**config.mk**
```make
export PLATFORM = ihp-sg13g2
export DESIGN_NAME = control_conv
export DESIGN_NICKNAME = d
export VERILOG_FILES = /design/src/rtl/control_conv.sv
export SDC_FILE = /design/constraint.sdc
export NUM_CORES = 1
export LEC_CHECK = 0
export BUFFER_PORTS_ARGS = -buffer_cell sg13g2_buf_2
export CAP_MARGIN = 0
export CORE_AREA = 25 25 95 98
export CTS_CLUSTER_DIAMETER = 30
export DETAILED_ROUTE_END_ITERATION = 8
export DIE_AREA = 0 0 120 123
export GPL_ROUTABILITY_DRIVEN = 0
export RECOVER_POWER = 100
export SKIP_CTS_REPAIR_TIMING = 1
export SLEW_MARGIN = 20
export SYNTH_ARGS = -nofsm -noshare
export SYNTH_HDL_FRONTEND = slang
export SYNTH_SLANG_ARGS = --single-unit
```
**constraint.sdc**
```tcl
create_clock -name clk -period 1.45 [get_ports clk]
set_clock_uncertainty 0.15 [all_clocks]
set_input_delay 0.2175 -clock clk [delete_from_list [all_inputs] [get_ports clk]]
set_output_delay 0.2175 -clock clk [all_outputs]
set_load 0.01 [all_outputs]
```
**src/rtl/control_conv.sv**
```systemverilog
// ---------------------------------------------------------------------------
// control_conv
//
// Top-level sequencer for the 1-D convolution engine.
// It first gives the X and F loaders write access to their memories. Once both
// loaders report done, it pulses a wrap to reset their address counters. It
// then computes every output position by sweeping read addresses over both
// memories and steering the accumulator. Each finished output is offered on a
// valid/ready handshake.
//
// Ports:
//   clk, reset_n   clock (rising edge) and asynchronous active-low reset
//   done_x/done_f  loaders have finished writing X samples / F taps
//   mem_wr_state   loaders may write (LOAD only)
//   mem_wr_done    one-cycle pulse wrapping both loader address counters
//   addr_x/addr_f  X / F memory read addresses
//   clr_acc/en_acc accumulator load-first-product / capture-product strobes
//   m_valid_y      accumulator holds finished output y[y_idx]
//   m_ready_y      downstream accepts the presented output
//   y_idx          index j of the output being presented
//   conv_done      high in the cycle the last output is accepted
// ---------------------------------------------------------------------------
module control_conv #(
    parameter int INPUT_N     = 16,
    parameter int LG_INPUT_N  = 4,
    parameter int FILTER_N    = 8,
    parameter int LG_FILTER_N = 3
) (
    input  logic                   clk,
    input  logic                   reset_n,
    input  logic                   done_x,
    input  logic                   done_f,
    output logic                   mem_wr_state,
    output logic                   mem_wr_done,
    output logic [LG_INPUT_N-1:0]  addr_x,
    output logic [LG_FILTER_N-1:0] addr_f,
    output logic                   clr_acc,
    output logic                   en_acc,
    output logic                   m_valid_y,
    input  logic                   m_ready_y,
    output logic [LG_INPUT_N-1:0]  y_idx,
    output logic                   conv_done
);

    localparam int OUT_N = INPUT_N - FILTER_N + 1;

    localparam logic [LG_INPUT_N-1:0]  J_LAST = LG_INPUT_N'(OUT_N - 1);
    localparam logic [LG_FILTER_N-1:0] K_LAST = LG_FILTER_N'(FILTER_N - 1);
    localparam logic [LG_INPUT_N-1:0]  X_ONE  = LG_INPUT_N'(1);
    localparam logic [LG_FILTER_N-1:0] F_ONE  = LG_FILTER_N'(1);

    typedef enum logic [2:0] {
        LOAD,
        WRAP,
        COMPUTE,
        DRAIN,
        OUT
    } state_e;

    state_e                 state_q, state_d;
    logic [LG_INPUT_N-1:0]  j_q, j_d;
    logic [LG_FILTER_N-1:0] k_q, k_d;
    logic [LG_INPUT_N-1:0]  addr_x_q, addr_x_d;
    logic [LG_FILTER_N-1:0] addr_f_q, addr_f_d;
    logic                   rd_vld_q;
    logic                   first_q;

    // The address registers are loaded one edge ahead so that, throughout
    // COMPUTE, addr_f equals k and addr_x equals j+k. Outside COMPUTE they
    // keep their last value, so DRAIN and OUT issue no new reads.
    always_comb begin
        state_d  = state_q;
        j_d      = j_q;
        k_d      = k_q;
        addr_x_d = addr_x_q;
        addr_f_d = addr_f_q;
        case (state_q)
            LOAD: begin
                if (done_x && done_f) begin
                    state_d = WRAP;
                end
            end
            WRAP: begin
                state_d  = COMPUTE;
                j_d      = '0;
                k_d      = '0;
                addr_x_d = '0;
                addr_f_d = '0;
            end
            COMPUTE: begin
                if (k_q == K_LAST) begin
                    state_d = DRAIN;
                    k_d     = '0;
                end else begin
                    k_d      = k_q + F_ONE;
                    addr_f_d = addr_f_q + F_ONE;
                    addr_x_d = addr_x_q + X_ONE;
                end
            end
            DRAIN: begin
                state_d = OUT;
            end
            OUT: begin
                if (m_ready_y) begin
                    if (j_q == J_LAST) begin
                        state_d = LOAD;
                        j_d     = '0;
                    end else begin
                        state_d  = COMPUTE;
                        j_d      = j_q + X_ONE;
                        addr_x_d = j_q + X_ONE;
                        addr_f_d = '0;
                    end
                end
            end
            default: begin
                state_d = LOAD;
            end
        endcase
    end

    // The memory has one cycle of read latency, so the accumulator strobes
    // are delayed copies of "a read was issued" and "that read was tap 0".
    always_ff @(posedge clk or negedge reset_n) begin
        if (!reset_n) begin
            state_q  <= LOAD;
            j_q      <= '0;
            k_q      <= '0;
            addr_x_q <= '0;
            addr_f_q <= '0;
            rd_vld_q <= 1'b0;
            first_q  <= 1'b0;
        end else begin
            state_q  <= state_d;
            j_q      <= j_d;
            k_q      <= k_d;
            addr_x_q <= addr_x_d;
            addr_f_q <= addr_f_d;
            rd_vld_q <= (state_q == COMPUTE);
            first_q  <= (state_q == COMPUTE) && (k_q == '0);
        end
    end

    assign mem_wr_state = (state_q == LOAD);
    assign mem_wr_done  = (state_q == WRAP);
    assign addr_x       = addr_x_q;
    assign addr_f       = addr_f_q;
    assign en_acc       = rd_vld_q;
    assign clr_acc      = first_q;
    assign m_valid_y    = (state_q == OUT);
    assign y_idx        = j_q;

    // This pulse coincides with the accepting handshake of the final output.
    assign conv_done    = (state_q == OUT) && m_ready_y && (j_q == J_LAST);

endmodule
```
==> results by group, run 1 <==
Global route
  • Antenna violations before repair: 0
  • Largest net degree at the start of global routing: 9
  • Overall global routing resource usage: 0.0334
  • First-pass GRT wire length: 5380 µm
  • Vias in the first global route: 877
  • Grt ovf: 0

Synth
  • Avg Inst Size Synth: 16.3 µm²
  • Most common flop cell mapped by yosys: dfrbpq_1
  • Register bit total from synthesis: 19
  • Netlist cell types: 29
  • Seq/Total Area, Yosys: 0.492
  • Synth top area cells: dfrbpq_1, o21ai_1, nor2_1
  • Post-Synthesis Cells: 116
  • Post-synthesis net count: 121
  • Ys Warns: 1
  • Area leader, netlist: dfrbpq_1
  • Mapped cell area: 0.00189 mm²
  • Yosys top cell area share: 0.492

Floorplan
  • Io pins: 22
  • TAP cells: 0
  • Die area: 0.0148 mm²
  • DIE WIDTH: 120 µm
  • Die Y: 123 µm
  • Initial core utilization: 0.402
  • # rows: 18
  • Core outline area: 0.00470 mm²

Cells and area
  • Area Overhead vs Synth: 9.41%
  • Layout Nets: 152
  • N_diodes: 0
  • Commonest non-fill, non-tap cells in the layout: buf_1, o21ai_1, dfrbpq_1, nor2_1, buf_2
  • Share of cells above drive strength 1: 0.123
  • Most common cell after layout, fill and taps aside: buf_1
  • Final design area excluding fillers: 0.00207 mm²

Critical path
  • Reg-to-reg endpoint: addr_x[3]
  • Critical path arrival: 0.94 ns
  • Worst-path fanout max: 6
  • Startpoint Class: register
  • Worst EP required: 1.08 ns
  • R2r setup slk: 0.16 ns
  • CP Class: register to primary output
  • Reg2reg path depth: 6
  • Setup crit end kind: primary output
  • Reg2reg start: state_q[1]

STA
  • Final Setup Violations: 0
  • FMAX: 762 MHz
  • Final hold violation count: 0
  • Setup Total Neg Slack: 0 ns
  • Final worst-path cycle share: 0.904
  • Max-fanout violation count: 0
  • Unrepaired setup endpoints after global routing: no
  • Worst slew pin tran: 0.258 ns
  • Clock period minus worst slack: 1.31 ns
  • Max-slew headroom: 0.897
  • Max-slew violations: 0

CTS
  • Worst-Skew Late Latency: 0.20 ns
  • Root buf cell: buf_2
  • CTS H-tree lvls: 2
  • Reg clk slew, reported paths: 0.07 ns
  • TritonCTS Buffers: 5
  • Clk sinks: 19
  • TritonCTS clock tree: done
  • Clk buf depth: 2

Drt
  • Routed WL: 3340 µm
  • Total number of vias: 868
  • Pre-antenna DRT Iters: 4
  • DRT iter0 DRCs: 97
  • DRC violations left: 0
  • Wire length per cell: 22.9 µm
  • ANT nets after route: 0
  • Via/cell ratio: 5.95

Min path
  • Hold Path End: state_q[2]
  • Hold Crit Start: m_ready_y
  • Worst hold-check path type: input pin to register
  • Hold path depth: 2

Placed design
  • Input/output buffers: 21
  • DP HPWL: 2640 µm
  • DP Area: 0.00205 mm²

Pwr
  • Peak VDD IR: 12.6 mV
  • Total power per unit cell area: 907 mW/mm²
  • Leakage Power: 169 nW

Run status
  • Outcome: finished clean

Flow run
  • Max cap viols: 0
[where the power goes]
group	total, mW	internal, mW	switching (mW)
Clock	0.186	0.0707	0.115
Combinational	0.625	0.257	0.368
Sequential	1.07	0.953	0.113
[metal layers]
metal,vias up,global-route usage,wire [µm]
Metal1,468,-,-
Metal2,385,0.0795,1720
Metal3,15,0.0560,1580
Metal4,0,0,47
Metal5,-,0,0
[through the flow]
step / util / setup WS [ns] / cells / hold slack, ns / total power, mW
CTS: 0.448 / 0.0875 / 146 / 0.0347 / 1.93
global placement: 0.437 / 0.264 / 140 / 0.142 / 1.73
detailed placement: 0.437 / 0.259 / 140 / 0.147 / 1.74
global route: 0.440 / 0.00926 / 146 / 0.0237 / 2.01
floorplan: - / 0.330 / 116 / 0.125 / 1.57
finish: 0.440 / 0.138 / 146 / 0.0441 / 1.88
[sequential cells by signal, indices dropped and copies added, names as in the netlist]
signal	cells
addr_x	4
y_idx	4
addr_f	3
k_q	3
state_q	3
clr_acc	1
en_acc	1
[how the worst max path moves through the flow]
stage | cells past startpoint | start | to | slack, ns
2_1_floorplan | 7 | y_idx[0] | addr_f[1] | 0.33
3_3_place_gp | 5 | state_q[0] | y_idx[3] | 0.26
3_5_place_dp | 6 | state_q[0] | k_q[1] | 0.26
4_1_cts | 4 | state_q[0] | mem_wr_done | 0.09
5_1_grt | 4 | state_q[1] | m_valid_y | 0.009
6_report | 4 | state_q[1] | m_valid_y | 0.14
[area by class of cell]
cell class	count	area, µm²
clock buffer	5	45.4
clock inverter	1	5.44
fill	310	2630
inverter	8	49.0
multi-input combinational	84	816
sequential	19	933
timing repair buffer	29	220
[worst max-delay path, cell delays in order, from the launching register on]
cell and delay, ns:
dfrbpq_1 0.24, nor2_1 0.16, nand2_1 0.20, inv_1 0.06, buf_2 0.09
[cell usage after synthesis (2+ instances only)]
library cell   n
o21ai_1       20
dfrbpq_1      19
nor2_1        14
a21oi_1        9
inv_1          7
nand2_1        7
and2_1         5
nor3_1         5
nand3_1        3
buf_4          2
buf_8          2
mux2_1         2
nand2b_1       2
nand2b_2       2
nor2b_2        2
xnor2_1        2
[cells by family (layout without fill, tap and decap cells)]
group,after synthesis,count (layout),synth area share
AND/OR/NAND/NOR,46,46,0.223
AO/OA/AOI/OAI,32,32,0.161
flip-flops,19,19,0.492
buffers and inverters,13,43,0.0710
XOR/XNOR,3,3,0.0230
multiplexers,3,3,0.0298
Note: power is estimated with default switching activity, not from simulation.
==> run 2: changes to the inputs <==
Settings changed: BUFFER_PORTS_ARGS -buffer_cell sg13g2_buf_2 to default, DONT_BUFFER_PORTS from default to 1.
==> run 2 against run 1 <==
Against the previous run: core utilization down 2.9 points; first-iteration DRC count down 62%; maximum frequency up 0.87%; total power fell by 3.4%; final area decreased by 6.7%; worst setup slack improved by 0.011 ns; critical endpoint is now conv_done; die area unchanged; critical path depth decreased by 1; wire length fell by 3.7%; clock power down 2%; the flow now finishes with violations (fanout limit); non-clock buffer count is 20 lower; register-to-register slack is essentially flat.
==> results by group, run 2 (synthesis results as in run 1) <==
Global route
  • Antenna violations before repair: 0 (unchanged)
  • Largest net degree at the start of global routing: 20 (was 9)
  • Grt ovf: 0 (unchanged)
  • First-pass GRT wire length: 5050 µm (was 5380 µm)
  • Overall global routing resource usage: 0.0315 (was 0.0334)
  • Vias in the first global route: 806 (was 877)

Floorplan
  • DIE WIDTH: 120 µm (unchanged)
  • # rows: 18 (unchanged)
  • Die Y: 123 µm (unchanged)
  • Initial core utilization: 0.402 (unchanged)
  • Core outline area: 0.00470 mm² (unchanged)
  • Die area: 0.0148 mm² (unchanged)
  • Io pins: 22 (unchanged)
  • TAP cells: 0 (unchanged)

STA
  • Setup Total Neg Slack: 0 ns (unchanged)
  • Max-slew violations: 0 (unchanged)
  • Worst slew pin tran: 0.523 ns (was 0.258 ns)
  • Max-slew headroom: 0.791 (was 0.897)
  • Clock period minus worst slack: 1.30 ns (was 1.31 ns)
  • Final Setup Violations: 0 (unchanged)
  • Final worst-path cycle share: 0.897 (was 0.904)
  • Unrepaired setup endpoints after global routing: no (unchanged)
  • FMAX: 769 MHz (was 762 MHz)
  • Final worst setup slack: 0.150 ns (was 0.138 ns)
  • Max-fanout violation count: 1 (was 0)
  • Worst hold slack: 0.0136 ns (was 0.0441 ns)
  • Final hold violation count: 0 (unchanged)

CTS
  • Worst-Skew Late Latency: 0.19 ns (was 0.20 ns)
  • Reg clk slew, reported paths: 0.06 ns (was 0.07 ns)
  • Root buf cell: buf_2 (unchanged)
  • CTS H-tree lvls: 2 (unchanged)
  • TritonCTS Buffers: 5 (unchanged)
  • Clk buf depth: 2 (unchanged)
  • TritonCTS clock tree: done (unchanged)
  • Clk sinks: 19 (unchanged)

Critical path
  • Reg2reg path depth: 6 (unchanged)
  • CP Cell Sequence: nor2b_1 > and2_1 > and4_1 (was nor2_1 > nand2_1 > inv_1 > buf_2)
  • WP buf/inv: 0 (was 2)
  • Kind of cell adding the most delay to the critical path: simple AND/OR/NAND/NOR gates (unchanged)
  • Startpoint Class: register (unchanged)
  • Reg2reg start: state_q[1] (unchanged)
  • Worst-path fanout max: 3 (was 6)
  • CP Class: register to primary output (unchanged)
  • Reg-to-reg endpoint: addr_x[2] (was addr_x[3])
  • Critical Path Max Stage Delay: 0.24 ns (about the same)
  • Worst EP required: 1.08 ns (about the same)
  • R2r setup slk: 0.17 ns (was 0.16 ns)
  • Setup crit end kind: primary output (unchanged)
  • CP max-delay cell: dfrbpq_1 (unchanged)
  • Critical path arrival: 0.93 ns (was 0.94 ns)

Drt
  • Total number of vias: 766 (was 868)
  • Metal4 WL: 3 µm (was 47 µm)
  • DRC violations left: 0 (unchanged)
  • DRT iter0 DRCs: 37 (was 97)
  • Pre-antenna DRT Iters: 4 (unchanged)
  • Metal3 WL: 1610 µm (was 1580 µm)
  • Routed WL: 3220 µm (was 3340 µm)
  • DRT Metal2 WL: 1600 µm (was 1720 µm)
  • Wire length per cell: 25.5 µm (was 22.9 µm)
  • Via/cell ratio: 6.08 (was 5.95)
  • ANT nets after route: 0 (unchanged)

Placed design
  • Input/output buffers: 0 (was 21)
  • DP HPWL: 2450 µm (was 2640 µm)
  • DP Worst Slack: 0.217 ns (was 0.259 ns)

Min path
  • Hold Crit Start: done_x (was m_ready_y)
  • Hold Path End: state_q[0] (was state_q[2])
  • Hold path depth: 2 (unchanged)
  • Worst hold-check path type: input pin to register (unchanged)

Pwr
  • Peak VDD IR: 7.48 mV (was 12.6 mV)
  • Clk pwr share: 0.101 (was 0.099)
  • Sw Pwr: 571 µW (was 596 µW)
  • Sequential power share: 0.607 (was 0.568)
  • Share of total power in combinational logic: 0.293 (was 0.333)
  • Pwr Total: 1.81 mW (was 1.88 mW)
  • Leakage Power: 180 nW (was 169 nW)
  • Total power per unit cell area: 938 mW/mm² (was 907 mW/mm²)
  • Internal power consumption: 1.24 mW (was 1.28 mW)
  • Sw Ratio: 0.315 (was 0.318)

Cells and area
  • Footprint of the multi-input gates: 816 µm² (unchanged)
  • Area Overhead vs Synth: 2.11% (was 9.41%)
  • Layout Nets: 132 (was 152)
  • Share of cells above drive strength 1: 0.0952 (was 0.123)
  • Commonest non-fill, non-tap cells in the layout: o21ai_1, dfrbpq_1, nor2_1, a21oi_1, inv_1 (was buf_1, o21ai_1, dfrbpq_1, nor2_1, buf_2)
  • Layout fillers: 291 (was 310)
  • Register Area: 931 µm² (was 933 µm²)
  • Core Util, Final: 0.410 (was 0.440)
  • N_diodes: 0 (unchanged)
  • Most common cell after layout, fill and taps aside: o21ai_1 (was buf_1)

Run status
  • Outcome: finished, violations left (was finished clean)
  • Violated checks: fanout limit

Flow run
  • Max cap viols: 0 (unchanged)
run 2: cell count changes in the layout (fill, tap and decap cells not counted), sizes merged:
cell / before / now
buf: 34 / 12
dlygate4sd3: 0 / 2
run 2: worst max-delay path by stage:
stage | depth (start not counted) | start | to
after floorplan | 7 | y_idx[0] | addr_f[1]
after global placement | 7 | state_q[2] | addr_x[2]
after detailed placement | 7 | state_q[2] | addr_x[2]
after CTS | 4 | state_q[2] | mem_wr_done
after global routing | 3 | state_q[0] | m_valid_y
final | 3 | y_idx[3] | conv_done
run 2: layout make-up:
type / instances / share of cell area
Timing Repair Buffer: 9 / 0.0432
Clock buffer: 5 / 0.0235
Sequential cell: 19 / 0.482
Multi-Input combinational cell: 84 / 0.423
Inverter: 8 / 0.0254
Clock inverter: 1 / 0.00282
run 2: layer usage:
| metal | part of all wire | vias to the layer above | global-route usage |
|---|---|---|---|
| Metal2 | 0.50 | 335 | 0.0699 |
| Metal1 | - | 429 | - |
| Metal4 | 0.00093 | 0 | 0 |
| Metal5 | 0 | - | 0 |
| Metal3 | 0.50 | 2 | 0.0570 |
run 2: through the flow:
stage,instances,instance area [µm²]
2_1_floorplan,116,1890
3_3_place_gp,118,1860
3_5_place_dp,118,1860
4_1_cts,124,1910
5_1_grt,126,1930
6_report,126,1930
run 2: worst reg2reg max path, stage by stage, from the launching register on:
cell and delay [ns]:
dfrbpq_1 0.26, nor2b_2 0.16, nand2b_1 0.23, inv_4 0.08
and2_1 0.11, a21oi_1 0.07, o21ai_1 0.08
run 2: power by group through the flow:
stage                     registers, mW  logic, mW  clock network [mW]
after floorplan                    1.06      0.514                   0
after global placement             1.11      0.525                   0
after detailed placement           1.12      0.533                   0
after CTS                          1.11      0.536               0.189
after global routing               1.13      0.612               0.213
final                              1.10      0.531               0.182
==> run 3: changes to the inputs <==
Settings changed: ABC_AREA from default to 1, CORE_AREA 25 25 95 98 to 25 25 104 107, DIE_AREA 0 0 120 123 to 0 0 129 132.
==> run 3 against run 2 <==
Against the previous run: the flow still finishes with violations (fanout limit); clock-buffer cell count stayed put; worst hold slack improved by 0.049 ns; sequential cell count unchanged; sequential power up 6%; via count is 12% higher; critical path type unchanged; critical endpoint unchanged; highest routed layer unchanged.
==> results by group, run 3 <==
Run status
  • Violated checks: fanout limit (unchanged)
  • Outcome: finished, violations left (unchanged)

CTS
  • TritonCTS clock tree: done (unchanged)
  • Root buf cell: buf_4 (was buf_2)
  • Clk sinks: 19 (unchanged)
  • CTS H-tree lvls: 2 (unchanged)
  • Worst-Skew Late Latency: 0.19 ns (about the same)
  • Clk buf depth: 2 (unchanged)
  • Reg clk slew, reported paths: 0.04 ns (was 0.06 ns)
  • TritonCTS Buffers: 5 (unchanged)

Drt
  • DRT Metal2 WL: 1680 µm (was 1600 µm)
  • Wire length per cell: 25.7 µm (was 25.5 µm)
  • DRT iter0 DRCs: 60 (was 37)
  • Routed WL: 3440 µm (was 3220 µm)
  • Via/cell ratio: 6.40 (was 6.08)
  • DRC violations left: 0 (unchanged)
  • Pre-antenna DRT Iters: 4 (unchanged)
  • Total number of vias: 858 (was 766)
  • ANT nets after route: 0 (unchanged)
  • Metal4 WL: 104 µm (was 3 µm)
  • Metal3 WL: 1650 µm (was 1610 µm)

Synth
  • Yosys top cell area share: 0.511 (was 0.492)
  • Ys Warns: 1 (unchanged)
  • Netlist cell types: 18 (was 29)
  • Synth top area cells: dfrbpq_1, nand2_1, nand3_1 (was dfrbpq_1, o21ai_1, nor2_1)
  • Register bit total from synthesis: 19 (unchanged)
  • Most numerous cell in the Yosys netlist: nand2_1 (was o21ai_1)
  • Avg Inst Size Synth: 14.5 µm² (was 16.3 µm²)
  • Most common flop cell mapped by yosys: dfrbpq_1 (unchanged)
  • Post-Synthesis Cells: 126 (was 116)
  • Area leader, netlist: dfrbpq_1 (unchanged)
  • Top cells by count, synth: nand2_1, dfrbpq_1, inv_1, nand3_1 (was o21ai_1, dfrbpq_1, nor2_1, a21oi_1)
  • Post-synthesis net count: 131 (was 121)
  • Seq/Total Area, Yosys: 0.511 (was 0.492)
  • Mapped cell area: 0.00182 mm² (was 0.00189 mm²)

Critical path
  • Worst EP required: 1.08 ns (about the same)
  • Startpoint Class: register (unchanged)
  • Setup crit end kind: primary output (unchanged)
  • Critical Path Max Stage Delay: 0.25 ns (was 0.24 ns)
  • Critical path arrival: 0.93 ns (about the same)
  • CP Cell Sequence: nor2_1 > nand2_1 > nor3_1 (was nor2b_1 > and2_1 > and4_1)
  • CP Class: register to primary output (unchanged)
  • Kind of cell adding the most delay to the critical path: simple AND/OR/NAND/NOR gates (unchanged)
  • CP max-delay cell: dfrbpq_1 (unchanged)
  • WP buf/inv: 0 (unchanged)
  • Worst-path fanout max: 7 (was 3)

Cells and area
  • Layout fillers: 435 (was 291)
  • Fin cells: 134 (was 126)
  • Commonest non-fill, non-tap cells in the layout: nand2_1, dfrbpq_1, inv_1, nor2_1, nand3_1 (was o21ai_1, dfrbpq_1, nor2_1, a21oi_1, inv_1)
  • Most common cell after layout, fill and taps aside: nand2_1 (was o21ai_1)
  • Footprint of the multi-input gates: 811 µm² (was 816 µm²)
  • Register Area: 931 µm² (unchanged)
  • N_diodes: 0 (unchanged)
  • Share of cells above drive strength 1: 0.0896 (was 0.0952)
  • Layout Nets: 140 (was 132)
  • Core Util, Final: 0.309 (was 0.410)
  • Area Overhead vs Synth: 5.38% (was 2.11%)

Floorplan
  • Die area: 0.0170 mm² (was 0.0148 mm²)
  • Io pins: 22 (unchanged)
  • # rows: 21 (was 18)
  • DIE WIDTH: 129 µm (was 120 µm)
  • Core outline area: 0.00621 mm² (was 0.00470 mm²)
  • TAP cells: 0 (unchanged)
  • Initial core utilization: 0.293 (was 0.402)
  • Die Y: 132 µm (was 123 µm)

STA
  • Final Setup Violations: 0 (unchanged)
  • Worst hold slack: 0.0621 ns (was 0.0136 ns)
  • Setup Total Neg Slack: 0 ns (unchanged)
  • Max-slew headroom: 0.792 (was 0.791)
  • Max-fanout violation count: 1 (unchanged)
  • Max-slew violations: 0 (unchanged)
  • FMAX: 769 MHz (about the same)
  • Unrepaired setup endpoints after global routing: no (unchanged)
  • Final hold violation count: 0 (unchanged)
  • Worst slew pin tran: 0.522 ns (was 0.523 ns)
  • Clock period minus worst slack: 1.30 ns (about the same)
  • Final worst-path cycle share: 0.896 (was 0.897)

Global route
  • Vias in the first global route: 840 (was 806)
  • Largest net degree at the start of global routing: 20 (unchanged)
  • Grt ovf: 0 (unchanged)
  • Antenna violations before repair: 0 (unchanged)
  • First-pass GRT wire length: 5350 µm (was 5050 µm)
  • Overall global routing resource usage: 0.0288 (was 0.0315)

Placed design
  • Placed cells: 127 (was 118)
  • Input/output buffers: 0 (unchanged)
  • DP HPWL: 2750 µm (was 2450 µm)

Min path
  • Worst hold-check path type: input pin to register (unchanged)

Pwr
  • Share of total power in combinational logic: 0.292 (was 0.293)
  • Sw Ratio: 0.338 (was 0.315)
  • Sw Pwr: 674 µW (was 571 µW)
  • Clk pwr share: 0.122 (was 0.101)
  • Total power per unit cell area: 1040 mW/mm² (was 938 mW/mm²)
  • Peak VDD IR: 3.13 mV (was 7.48 mV)
  • Internal power consumption: 1.32 mW (was 1.24 mW)
  • Leakage Power: 271 nW (was 180 nW)
  • Sequential power share: 0.586 (was 0.607)

Flow run
  • Max cap viols: 0 (unchanged)
-- run 3: worst reg2reg max path: stages, from the launching register on --
cell and delay, ns:
dfrbpq_1 0.25, inv_4 0.04, nand3b_1 0.15, o21ai_1 0.32, nand2_2 0.10, o21ai_1 0.10
-- run 3: worst paths after layout --
check	startpoint	end	slack (ns)	cells after the start
max	y_idx[0]	conv_done	0.15	3
min	m_ready_y	state_q[2]	0.06	3
max reg2reg	state_q[1]	y_idx[0]	0.21	5
min reg2reg	k_q[0]	k_q[0]	0.16	1
max in group asynchronous	reset_n	addr_f[0]	0.29	1
min in group asynchronous	reset_n	clr_acc	0.83	1
-- run 3: stage by stage --
stage,instance area (µm²),setup slack (ns),total power [mW]
global route,1920,0.0376,2.14
floorplan,1820,0.394,1.58
CTS,1910,0.112,2.02
finish,1920,0.150,1.99
detailed placement,1830,0.236,1.77
global placement,1830,0.266,1.73
-- run 3: routing by layer --
layer,global-route usage,part of all wire
Metal5,0,0
Metal4,0,0.030
Metal3,0.0474,0.48
Metal2,0.0699,0.49
-- run 3: kinds of logic (layout without fill, tap and decap cells) --
family | Yosys count | count (layout) | synth area share
AO/OA/AOI/OAI | 18 | 18 | 0.0896
flip-flops | 19 | 19 | 0.511
AND/OR/NAND/NOR | 75 | 75 | 0.342
buffers and inverters | 12 | 20 | 0.0418
XOR/XNOR | 2 | 2 | 0.0159
-- run 3: layout make-up --
type / count / share of cell area
multi-input combinational: 95 / 0.422
timing repair buffer: 2 / 0.0123
inverter: 12 / 0.0397
clock buffer: 5 / 0.0378
sequential: 19 / 0.485
clock inverter: 1 / 0.00284
-- run 3: power groups by stage --
stage / clock [mW] / sequential, mW / combinational [mW]
final: 0.243 / 1.17 / 0.582
after detailed placement: 0 / 1.19 / 0.584
after floorplan: 0 / 1.13 / 0.451
after CTS: 0.253 / 1.18 / 0.587
after global routing: 0.274 / 1.20 / 0.669
after global placement: 0 / 1.18 / 0.558
